[src/rtl/instruction_decode_stage.sv]
// One-entry registered decode stage between fetch and the controller/register file.
// Holds a 16-bit instruction under valid/ready and decodes fields from the held copy.
module instruction_decode_stage #(
  parameter int DATA_W         = 16,
  parameter int HOLD_ON_BADSEL = 1
) (
  input  logic              clk,
  input  logic              rst_n,
  input  logic              flush,
  input  logic              in_valid,
  output logic              in_ready,
  input  logic [15:0]       instr,
  output logic              out_valid,
  input  logic              out_ready,
  input  logic [2:0]        nsel,
  output logic [2:0]        opcode,
  output logic [1:0]        op,
  output logic [1:0]        ALUop,
  output logic [1:0]        shift,
  output logic [DATA_W-1:0] sximm5,
  output logic [DATA_W-1:0] sximm8,
  output logic [2:0]        readnum,
  output logic [2:0]        writenum,
  output logic              nsel_err,
  output logic              state_dbg
);

  // Handshake: a transfer happens on a rising edge where in_valid & in_ready.
  // in_ready is combinational: the slot is free or being drained this cycle,
  // and no flush is pending. The producer holds instr while in_valid & ~in_ready.

  typedef enum logic {
    EMPTY = 1'b0,
    FULL  = 1'b1
  } state_t;

  state_t      state_q;
  state_t      state_d;
  logic        capture;
  logic [15:0] instr_q;
  logic [2:0]  last_num;
  logic [2:0]  sel_num;
  logic        sel_legal;

  always_ff @(posedge clk or negedge rst_n) begin
    if (!rst_n) begin
      state_q <= EMPTY;
    end else begin
      state_q <= state_d;
    end
  end

  always_comb begin
    state_d   = state_q;
    in_ready  = ~flush & ((state_q == EMPTY) | out_ready);
    capture   = in_valid & in_ready;
    out_valid = (state_q == FULL);
    state_dbg = state_q;
    if (flush) begin
      state_d = EMPTY;
    end else if (capture) begin
      state_d = FULL;
    end else if ((state_q == FULL) && out_ready) begin
      state_d = EMPTY;
    end
  end

  // Held instruction survives flush; only a capture or reset changes it.
  always_ff @(posedge clk or negedge rst_n) begin
    if (!rst_n) begin
      instr_q <= 16'h0000;
    end else if (capture) begin
      instr_q <= instr;
    end
  end

  assign opcode = instr_q[15:13];
  assign op     = instr_q[12:11];
  assign ALUop  = instr_q[12:11];
  assign shift  = instr_q[4:3];
  assign sximm5 = {{(DATA_W-5){instr_q[4]}}, instr_q[4:0]};
  assign sximm8 = {{(DATA_W-8){instr_q[7]}}, instr_q[7:0]};

  always_comb begin
    sel_legal = 1'b1;
    sel_num   = 3'd0;
    case (nsel)
      3'b001:  sel_num = instr_q[2:0];
      3'b010:  sel_num = instr_q[7:5];
      3'b100:  sel_num = instr_q[10:8];
      default: sel_legal = 1'b0;
    endcase
  end

  // Explicit hold register replaces the latch the old combinational decoder implied.
  always_ff @(posedge clk or negedge rst_n) begin
    if (!rst_n) begin
      last_num <= 3'd0;
      nsel_err <= 1'b0;
    end else begin
      if (sel_legal) begin
        last_num <= sel_num;
      end
      nsel_err <= out_valid & ~sel_legal;
    end
  end

  always_comb begin
    if (sel_legal) begin
      readnum = sel_num;
    end else if (HOLD_ON_BADSEL != 0) begin
      readnum = last_num;
    end else begin
      readnum = 3'd0;
    end
    writenum = readnum;
  end

endmodule
[config.mk]
export PLATFORM = ihp-sg13g2
export DESIGN_NAME = instruction_decode_stage
export DESIGN_NICKNAME = d
export VERILOG_FILES = /design/src/rtl/instruction_decode_stage.sv
export SDC_FILE = /design/constraint.sdc
export NUM_CORES = 1
export LEC_CHECK = 0
export BUFFER_PORTS_ARGS = -buffer_cell sg13g2_buf_2
export CAP_MARGIN = 10
export CORE_UTILIZATION = 45
export CTS_CLUSTER_SIZE = 4
export DETAILED_ROUTE_END_ITERATION = 7
export PLACE_DENSITY = 0.81
export SETUP_SLACK_MARGIN = 0.02
export SLEW_MARGIN = 30
export SYNTH_ARGS = -nofsm -noshare
export SYNTH_HDL_FRONTEND = slang
export SYNTH_SLANG_ARGS = --single-unit
[constraint.sdc]
create_clock -name clk -period 1.6 [get_ports clk]
set_input_delay 0.32 -clock clk [delete_from_list [all_inputs] [get_ports clk]]
set_output_delay 0.32 -clock clk [all_outputs]
set_load 0.02 [all_outputs]
# Word level (Yosys, flattened, before mapping)
# Cells that the tools add are included.
[word_totals] regBits=21
[op_classes] n_eq_ne=3 bitwise=7 muxes=6 n_reduce_logical=3
[ops] cell="3-bit case mux with 3 select lines" n=1
[ops] cell="1-bit 2-to-1 mux" n=4
[ops] cell="1-bit AND" n=3
[ops] cell="3-bit by 1-bit == test with 1-bit output, second input constant" n=1
[ops] cell="3-bit by 2-bit == test with 1-bit output, second input constant" n=1
[ops] cell="3-bit == test, second input constant" n=1
[ops] cell="3-bit 2-to-1 mux" n=1
[ops] cell="1-bit NOT" n=3
[ops] cell="3-bit nonzero test" n=1
[ops] cell="3-bit OR reduction" n=1
[ops] cell="1-bit logical AND" n=1
[ops] cell="1-bit OR" n=1

# Depth between registers and ports, before layout
# Gate-level depths: netlist (run 1).
[depth] depth_word=6 mapped_depth=4

# Worst setup path before layout (run 1)
# OpenSTA, ideal clock, no wires.
[synth_path] kind="input to output" startpoint="input nsel[1]" endpoint="output writenum[0]" path_stages=4 t_required_ns=1.280 t_arrival_ns=1.032 slack_ns=0.248 path_cell_list="nor2b_1 > a221oi_1 > nand3b_1 > buf_1"
[synth_via] elab_chain_cells=4 elab_cells_between_ends=7 cone_classes="3 x eq/ne; 3 x mux; 1 x reduce/logical"
[synth_rtl] element="start: declaration" line="15" rtl="input logic [2:0] nsel,"
[synth_rtl] element="3-bit == test, or another cell as far along" line="87" rtl="case (nsel)"
[synth_rtl] element="3-bit OR reduction (no source line)"
[synth_rtl] element="1-bit 2-to-1 mux" line="87"
[synth_rtl] element="3-bit 2-to-1 mux *"
[synth_rtl] element="end: declaration" line="23" rtl="output logic [2:0] writenum,"
# Mark *: on every way between the ends. The rest lies on a longest branch, timed or not.

# Final worst setup path (run 1)
[layout_path] startpoint="input nsel[1]" endpoint="output writenum[1]"
# Same word-level chain as after synthesis.

==> results of run 1 <==
## stage by stage
| stage | utilization | hold slack [ns] | setup slack [ns] | cell area [um^2] |
|---|---|---|---|---|
| finish | 0.570 | 0.261 | 0.211 | 2450 |
| CTS | 0.570 | 0.255 | 0.212 | 2450 |
| global placement | 0.556 | 0.282 | 0.253 | 2380 |
| detailed placement | 0.556 | 0.289 | 0.217 | 2380 |
| global route | 0.570 | 0.242 | 0.0998 | 2450 |
| floorplan | - | 0.297 | 0.248 | 2020 |
## registers in the layout (all words and copies together) (netlist names)
signal     cells
out_valid      1
instr_q       16
last_num       3
nsel_err       1
## power groups by stage
stage	registers (mW)	clock network (mW)	logic (mW)
after CTS	0.847	0.183	0.434
after global placement	0.853	0	0.425
final	0.846	0.177	0.428
after global routing	0.854	0.201	0.453
after floorplan	0.848	0	0.297
after detailed placement	0.857	0	0.434
## logic make-up after synthesis
logic type | after synthesis
buffers and inverters | 52
multiplexers | 16
flip-flops | 21
XOR/XNOR | 1
AO/OA/AOI/OAI | 7
AND/OR/NAND/NOR | 21
## path summary, 6_finish.rpt
kind,from,endpoint,slack [ns],cells past startpoint
setup / recovery,nsel[1],writenum[1],0.21,5
hold / removal,flush,out_valid$_DFFE_PN0P_,0.26,2
setup reg to reg,out_valid$_DFFE_PN0P_,instr_q[6]$_DFFE_PN0P_,0.60,4
hold reg to reg,out_valid$_DFFE_PN0P_,nsel_err$_DFF_PN0_,0.31,1
max in group asynchronous,rst_n,last_num[1]$_DFF_PN0_,0.92,2
min in group asynchronous,rst_n,instr_q[0]$_DFFE_PN0P_,0.37,1
## routing by layer
| metal | wire length [um] | track usage | up-vias |
|---|---|---|---|
| Metal1 | - | - | 446 |
| Metal2 | 2630 | 0.165 | 328 |
| Metal3 | 1760 | 0.0829 | 9 |
| Metal4 | 34 | 0 | 0 |
| Metal5 | 0 | 0 | - |
## layout by cell type, fill, tap and decap left out
cell type | Yosys | final
a221oi_1 | 3 | 3
a22oi_1 | 4 | 4
and2_1 | 4 | 4
buf_1 | 45 | 6
buf_2 | 0 | 79
dfrbpq_1 | 21 | 21
inv_1 | 6 | 9
mux2_1 | 10 | 10
mux2_2 | 6 | 6
nand3_1 | 3 | 3
nand3b_1 | 3 | 3
nor2_1 | 4 | 4
nor2b_1 | 5 | 5
nor2b_2 | 1 | 1
nor3_2 | 1 | 1
xor2_1 | 1 | 1
## area by class of cell
class / count / area, um^2 / share of cell area
Multi-Input combinational cell: 45 / 608 / 0.249
Inverter: 6 / 32.7 / 0.0134
Timing Repair Buffer: 80 / 715 / 0.292
Clock buffer: 5 / 45.4 / 0.0185
Sequential cell: 21 / 1030 / 0.421
Clock inverter: 3 / 16.3 / 0.00668
## worst max-delay path, cell delays in order
cell      delay (ns)
buf_2           0.07
nor2b_1         0.24
a221oi_1        0.15
nand3b_1        0.16
buf_2           0.13
==> reports/results.ini, run 1 <==
[status]
outcome=finished, final reports clean

[floorplan]
initial_cell_density_of_the_core=0.471
coreArea_um2=4290
num_tap_cells=0
placementRows=17
ioPinCount=75
dieArea_um2=10400
width_of_the_chip_um=102
die_h_um=102

[worst_hold_path]
hp-class=in -> reg

[setup_path]
path_max_fanout=7
critical_path_required_ns=1.28
cp_data_arrival_time_ns=1.07
setup.worst_path.end_class=primary output
criticalPathCategory=in -> out
worstSetupStartpointType=input pin

[timing]
rsz0062_at_grt=no
max_clock_freq_ghz=0.720
finalSetupViolCount=0
timing.clock.skew_ns=0.00531
max_slew_margin=0.903
slew_violations=0
drv_fanout=0
worst_slew_pin_slew_ns=0.243
final.period_utilization=0.868
period_needed_ns=1.39
timing.setup.tns_ns=0
finalHoldViolCount=0

[power]
internal_power_mw=1.06
power_frac_clock=0.122
power_frac_comb=0.295
power.share.switching=0.267
power_leakage_nw=132
power.total_mw=1.45
switching_power_mw=0.387
ir_worst_vdd_v=0.00704
seq_power_share=0.583
cellPowerDensity_nw_per_um2=593

[place]
detailed_place_hpwl_um=3730
gpl.final_weighted_congestion=0.547
port-buffer-count=74
placed_insts=152

[route]
first_pass_iters=4
vias=783
vias_per_cell=4.89
antenna_left=0
routed_wl_um=4420
avgRoutedWirePerCell_um=27.6
drt-initial-drc-count=31
drc=0

[synthesis]
yosys_register_bits=21
yosysTopAreaCellShare=0.509
synth_area_um2=2020
synth-compound-area-share=0.0431
yosys.area_share.simple=0.102
synth.yosys.seq_area_share=0.509
synth_cell_types=16
synth-xor-area-share=0.00719
post_synth.cell_area_avg_um2=17.1
synth_cells=118
synth_comb_area_leader=buffers and inverters
synth.largest_area_cell=dfrbpq_1
postSynthNetCount=142
muxShareOfSynthArea=0.149
yosys.cell_count.top_type=buf_1
ys_top_cells_by_count=buf_1 (45), dfrbpq_1 (21), mux2_1 (10)
yosys_most_used_dff=dfrbpq_1
yosys_warnings=1
synth_top_cells_by_area=dfrbpq_1 (51%), buf_1 (16%), mux2_1 (9.0%)

[job]
cap_violations=0

[clocking]
numCtsBuffers=5
tritoncts_clock_tree=done
ctsHtreeMaxLevel=2
clk_root_buffer_cell=buf_2
clock_sink_count=21
clk_path_buf_depth=2
cts_hold_buffers=0
cts.clk_slew.worst_paths_ns=0.06
insertion_delay_of_the_later_clocked_pin_in_the_worst_skew_pair_ns=0.19
post_cts_resized=0
number_of_post_cts_setup_repair_buffers=0

[grt]
grt_start_max_net_pins=9
gr-total-overflow=0
global_route.usage.total=0.0590
grt_pass1_vias=854
grt_antenna_before_repair=0
global_route_wire_length_before_repair_um=6460

[final_layout]
share_of_cells_above_drive_strength_1=0.544
synthToLayoutAreaGrowth_pct=21.1
n_fill_cell=231
layoutNonFillerInstCount=160
antennaDiodeCount=0
design.final.nets=183

Note: power is estimated with default switching activity, not from simulation.
==> run 2, diff against run 1 <==
Clock period 1.6 ns to 1.3 ns, I/O delays scaled along.
==> run 2 against run 1 <==
Register-to-register slack lost 0.31 ns. Sequential share of layout area shrank 0.80 points. Clock power grew 24%. Die area is the same. Cell count grew 1.3%. Routed wire length grew 3.8%. Clock skew shrank 0.0027 ns. Utilization grew 1.1 points. Worst hold slack lost 0.066 ns. Global-route usage grew 0.43 points. Total power grew 24%. Critical path type unchanged. Largest power group unchanged.
==> reports/results.ini, run 2 (synthesized netlist as in run 1, its figures left out) <==
[final_layout]
seqCellArea_um2=1030  ; unchanged
commonest_non_fill_non_tap_cell_in_the_layout=buf_2
max_flop_register=instr_q
synthToLayoutAreaGrowth_pct=23.5
multi_input_area_um2=611  ; +0.60%
biggest_registers_after_layout=instr_q (16), last_num (3)
final_core_util=0.581  ; +0.0110
design.final.nets=185  ; +1.1%
antennaDiodeCount=0  ; unchanged
n_fill_cell=243  ; +5.2%
highest_count_cells_in_the_layout_ignoring_fill_and_taps=buf_2 (77), dfrbpq_1 (21), mux2_1 (10)
share_of_cells_above_drive_strength_1=0.543  ; about the same
number_of_flip_flops_in_the_largest_register=16  ; unchanged

[floorplan]
die_h_um=102  ; unchanged
width_of_the_chip_um=102  ; unchanged
coreArea_um2=4290  ; unchanged
initial_cell_density_of_the_core=0.471  ; unchanged
placementRows=17  ; unchanged
dieArea_um2=10400  ; unchanged
ioPinCount=75  ; unchanged
num_tap_cells=0  ; unchanged

[setup_path]
path_max_fanout=8  ; +1
setup.worst_path.end_class=primary output
reg2reg_from=out_valid$_DFFE_PN0P_
ordered_cell_list_for_the_critical_path=buf_8 -> xor2_1 -> a221oi_1 -> nand3b_1 -> buf_2
cp_slowest_cell=xor2_1
worstSetupStartpointType=input pin
critPathTopFamily=buffers and inverters
cp_depth=5  ; unchanged
criticalPathCategory=in -> out
crit-reg2reg-capture=instr_q[1]$_DFFE_PN0P_
critical_path.n_buffers_inverters=2  ; unchanged
setup.worst_path.start=nsel[2]
worstRegToRegCells=4  ; unchanged
critical_path_required_ns=1.04  ; -0.24 ns
cp_data_arrival_time_ns=0.94  ; -0.13 ns
cpPeakStageDelay_ns=0.18  ; -0.06 ns
reg2reg_setup_slack_ns=0.29  ; -0.31 ns

[job]
cap_violations=0  ; unchanged

[route]
antenna_left=0  ; unchanged
vias=841  ; +7.4%
drt-initial-drc-count=88  ; +180%
first_pass_iters=4  ; unchanged
avgRoutedWirePerCell_um=28.3  ; +2.5%
routed_wl_um=4590  ; +3.8%
drc=0  ; unchanged
vias_per_cell=5.19  ; +6.1%

[status]
outcome=finished, final reports clean

[grt]
grt_pass1_vias=887  ; +3.9%
global_route_wire_length_before_repair_um=6900  ; +6.9%
grt_start_max_net_pins=9  ; unchanged
global_route.usage.total=0.0632  ; +0.00428
gr-total-overflow=0  ; unchanged
grt_antenna_before_repair=0  ; unchanged

[power]
seq_power_share=0.578  ; -0.005
power.total_mw=1.80  ; +24%
ir_worst_vdd_v=0.00710  ; +0.86%
cellPowerDensity_nw_per_um2=721  ; +22%
power_leakage_nw=127  ; -3.8%
power.share.switching=0.268  ; +0.00130
internal_power_mw=1.31  ; +24%
power_frac_clock=0.123  ; about the same
power_frac_comb=0.300  ; +0.005
switching_power_mw=0.482  ; +24%

[clocking]
clk_path_buf_depth=2  ; unchanged
clock_sink_count=21  ; unchanged
ctsHtreeMaxLevel=2  ; unchanged
clk_root_buffer_cell=buf_2
tritoncts_clock_tree=done
cts.clk_slew.worst_paths_ns=0.06  ; about the same
insertion_delay_of_the_later_clocked_pin_in_the_worst_skew_pair_ns=0.19  ; about the same
numCtsBuffers=5  ; unchanged

[place]
dp_worst_setup_slack_ns=0.0549  ; -0.162 ns
port-buffer-count=74  ; unchanged
detailed_place_hpwl_um=3910  ; +4.9%
gpl.final_weighted_congestion=0.547  ; about the same

[worst_hold_path]
hp-class=in -> reg
hp-start=flush
hold_end=out_valid$_DFFE_PN0P_
hold_depth=2  ; unchanged

[timing]
rsz0062_at_grt=no
finalSetupViolCount=0  ; unchanged
worst_slew_pin_slew_ns=0.223  ; -0.0197 ns
post-route-worst-setup-slack_ns=0.103  ; -0.108 ns
finalHoldViolCount=0  ; unchanged
timing.setup.tns_ns=0  ; unchanged
period_needed_ns=1.20
max_slew_margin=0.911  ; +0.00785
hold_ws_ns=0.196  ; -0.0657 ns
final.period_utilization=0.921
slew_violations=0  ; unchanged
drv_fanout=0  ; unchanged
max_clock_freq_ghz=0.835
timing.clock.skew_ns=0.00259  ; -0.00272 ns

run 2: per-stage QoR:
step,instances,instance area (um^2)
floorplan,118,2020
global placement,153,2390
detailed placement,153,2390
CTS,161,2450
global route,162,2490
finish,162,2490
run 2: cell type report:
type	count	area share
Inverter	6	0.0131
Multi-Input combinational cell	45	0.245
Clock buffer	5	0.0182
Timing Repair Buffer	82	0.304
Sequential cell	21	0.413
Clock inverter	3	0.00655
run 2: repair_timing:
| action | 4_1_cts | 5_1_grt |
|---|---|---|
| gates resized for setup | 0 | 4 |
| setup buffers | 0 | 1 |
| endpoints found under the setup margin | 0 | 6 |
| hold buffers | 0 | 0 |
run 2: worst max path at each step:
stage	endpoint	slack, ns
6_report	readnum[2]	0.10
5_1_grt	readnum[2]	0.04
4_1_cts	readnum[2]	0.05
3_5_place_dp	readnum[2]	0.05
3_3_place_gp	writenum[1]	0.14
2_1_floorplan	writenum[0]	0.07
run 2: power groups by stage:
| stage | logic, mW | clock network (mW) | registers (mW) |
|---|---|---|---|
| final | 0.538 | 0.220 | 1.04 |
| after global routing | 0.573 | 0.253 | 1.05 |
| after CTS | 0.540 | 0.226 | 1.04 |
| after detailed placement | 0.540 | 0 | 1.05 |
| after global placement | 0.524 | 0 | 1.05 |
| after floorplan | 0.365 | 0 | 1.04 |
run 2: routing by layer:
layer | share of wire | track usage | routed length [um] | vias to the layer above
Metal1 | - | - | - | 451
Metal2 | 0.60 | 0.177 | 2770 | 388
Metal3 | 0.39 | 0.0870 | 1800 | 2
Metal4 | 0.0050 | 0.00188 | 23 | 0
Metal5 | 0 | 0 | 0 | -
==> run 3, diff against run 2 <==
Settings changed: MAX_ROUTING_LAYER set to Metal4.
Clock period 1.3 ns to 1.2 ns, I/O delays scaled along.
==> run 3 against run 2 <==
Register-to-register slack got worse by 0.09 ns. Setup slack got worse by 0.032 ns. Critical path type unchanged. Count of clock-buffer cells in the layout did not move. Sequential power is 9% higher.
==> reports/results.ini, run 3 (synthesized netlist as in run 1, its figures left out) <==
[status]
outcome=finished, final reports clean

[setup_path]
worstRegToRegCells=4  ; unchanged
criticalPathCategory=in -> out
critical_path_required_ns=0.96  ; -0.08 ns
worstSetupStartpointType=input pin
cp_data_arrival_time_ns=0.89  ; -0.05 ns
path_max_fanout=7  ; -1
setup.worst_path.end_class=primary output

[route]
vias=859  ; +2.1%
vias_per_cell=5.24  ; +0.89%
routed_wl_um=4610  ; +0.37%
antenna_left=0  ; unchanged
first_pass_iters=4  ; unchanged
avgRoutedWirePerCell_um=28.1  ; -0.85%
drc=0  ; unchanged
drt-initial-drc-count=52  ; -41%

[place]
placed_insts=152  ; -0.65%
port-buffer-count=74  ; unchanged
detailed_place_hpwl_um=3810  ; -2.5%
placed_cell_area_um2=2390  ; unchanged
dp_worst_setup_slack_ns=0.0415  ; -0.0134 ns
gpl.final_weighted_congestion=0.711  ; +30%

[grt]
global_route.usage.total=0.0843  ; +0.0211
global_route_wire_length_before_repair_um=6650  ; -3.8%
grt_pass1_vias=869  ; -2.0%
grt_start_max_net_pins=9  ; unchanged
gr-total-overflow=0  ; unchanged
grt_antenna_before_repair=0  ; unchanged

[timing]
final.period_utilization=0.941
drv_fanout=0  ; unchanged
timing.clock.skew_ns=0.00239  ; -0.000202 ns
rsz0062_at_grt=yes
period_needed_ns=1.13
finalSetupViolCount=0  ; unchanged
slew_violations=0  ; unchanged
max_slew_margin=0.911  ; about the same
timing.setup.tns_ns=0  ; unchanged
max_clock_freq_ghz=0.885
hold_ws_ns=0.180  ; -0.0157 ns
post-route-worst-setup-slack_ns=0.0705  ; -0.0323 ns
worst_slew_pin_slew_ns=0.223  ; +0.000567 ns
finalHoldViolCount=0  ; unchanged

[final_layout]
synthToLayoutAreaGrowth_pct=27.4
design.final.nets=187  ; +1.1%
commonest_non_fill_non_tap_cell_in_the_layout=buf_2
layoutNonFillerInstCount=164  ; +1.2%
final_design_area_no_fill_um2=2570  ; +3.2%
highest_count_cells_in_the_layout_ignoring_fill_and_taps=buf_2 (78), dfrbpq_1 (19), mux2_1 (10)
max_flop_register=instr_q
n_fill_cell=223  ; -8.2%
antennaDiodeCount=0  ; unchanged
number_of_flip_flops_in_the_largest_register=16  ; unchanged
share_of_cells_above_drive_strength_1=0.561  ; +0.0178
final_core_util=0.600  ; +0.0186
biggest_registers_after_layout=instr_q (16), last_num (3)

[clocking]
cts_hold_buffers=0  ; unchanged
clock_sink_count=21  ; unchanged
ctsHtreeMaxLevel=2  ; unchanged
tritoncts_clock_tree=done
cts.clk_slew.worst_paths_ns=0.06  ; about the same
clk_root_buffer_cell=buf_2
numCtsBuffers=5  ; unchanged
insertion_delay_of_the_later_clocked_pin_in_the_worst_skew_pair_ns=0.19  ; about the same
clk_path_buf_depth=2  ; unchanged

[power]
power.total_mw=1.96  ; +9.4%
ir_worst_vdd_v=0.00491  ; -31%
cellPowerDensity_nw_per_um2=764  ; +6.0%
power_leakage_nw=128  ; +0.65%

[worst_hold_path]
hp-class=in -> reg
hold_depth=2  ; unchanged

[job]
cap_violations=0  ; unchanged

[floorplan]
num_tap_cells=0  ; unchanged
coreArea_um2=4290  ; unchanged
placementRows=17  ; unchanged
dieArea_um2=10400  ; unchanged
die_h_um=102  ; unchanged
initial_cell_density_of_the_core=0.471  ; unchanged
width_of_the_chip_um=102  ; unchanged
ioPinCount=75  ; unchanged

run 3: repair_timing:
| action | in CTS | in global routing |
|---|---|---|
| endpoints found under the setup margin | 0 | 6 |
| setup buffers | 0 | 4 |
| hold endpoints to repair | 0 | 0 |
| gates resized for setup | 0 | 9 |
run 3: worst paths after layout:
kind / startpoint / end / slack (ns)
worst max-delay path: nsel[2] / readnum[0] / 0.07
worst min-delay path: flush / out_valid$_DFFE_PN0P_ / 0.18
worst max register to register: out_valid$_DFFE_PN0P_ / instr_q[5]$_DFFE_PN0P_ / 0.20
worst min register to register: out_valid$_DFFE_PN0P_ / nsel_err$_DFF_PN0_ / 0.30
max in group asynchronous: rst_n / instr_q[12]$_DFFE_PN0P_ / 0.62
min in group asynchronous: rst_n / instr_q[10]$_DFFE_PN0P_ / 0.29
run 3: metal layers:
| metal | track usage | wire length [um] | up-vias |
|---|---|---|---|
| Metal1 | - | - | 458 |
| Metal2 | 0.186 | 2940 | 386 |
| Metal3 | 0.0719 | 1590 | 15 |
| Metal4 | 0 | 79 | 0 |
| Metal5 | - | 0 | - |
run 3: worst max-delay path, cell delays in order:
cell and delay, ns:
buf_16 0.05, xor2_1 0.18, a221oi_1 0.11, nand3b_1 0.17, buf_2 0.13
run 3: where the power goes:
part / total [mW] / internal (mW) / switching (mW)
clock network: 0.240 / 0.0907 / 0.149
registers: 1.13 / 1.08 / 0.0499
logic: 0.596 / 0.269 / 0.327
run 3: layout make-up:
cell class                      instances  area (um^2)  share of cell area
Sequential cell                        21         1030               0.401
Clock buffer                            5         45.4              0.0176
Timing Repair Buffer                   84          835               0.324
Inverter                                6         32.7              0.0127
Clock inverter                          3         16.3             0.00635
Multi-Input combinational cell         45          611               0.238
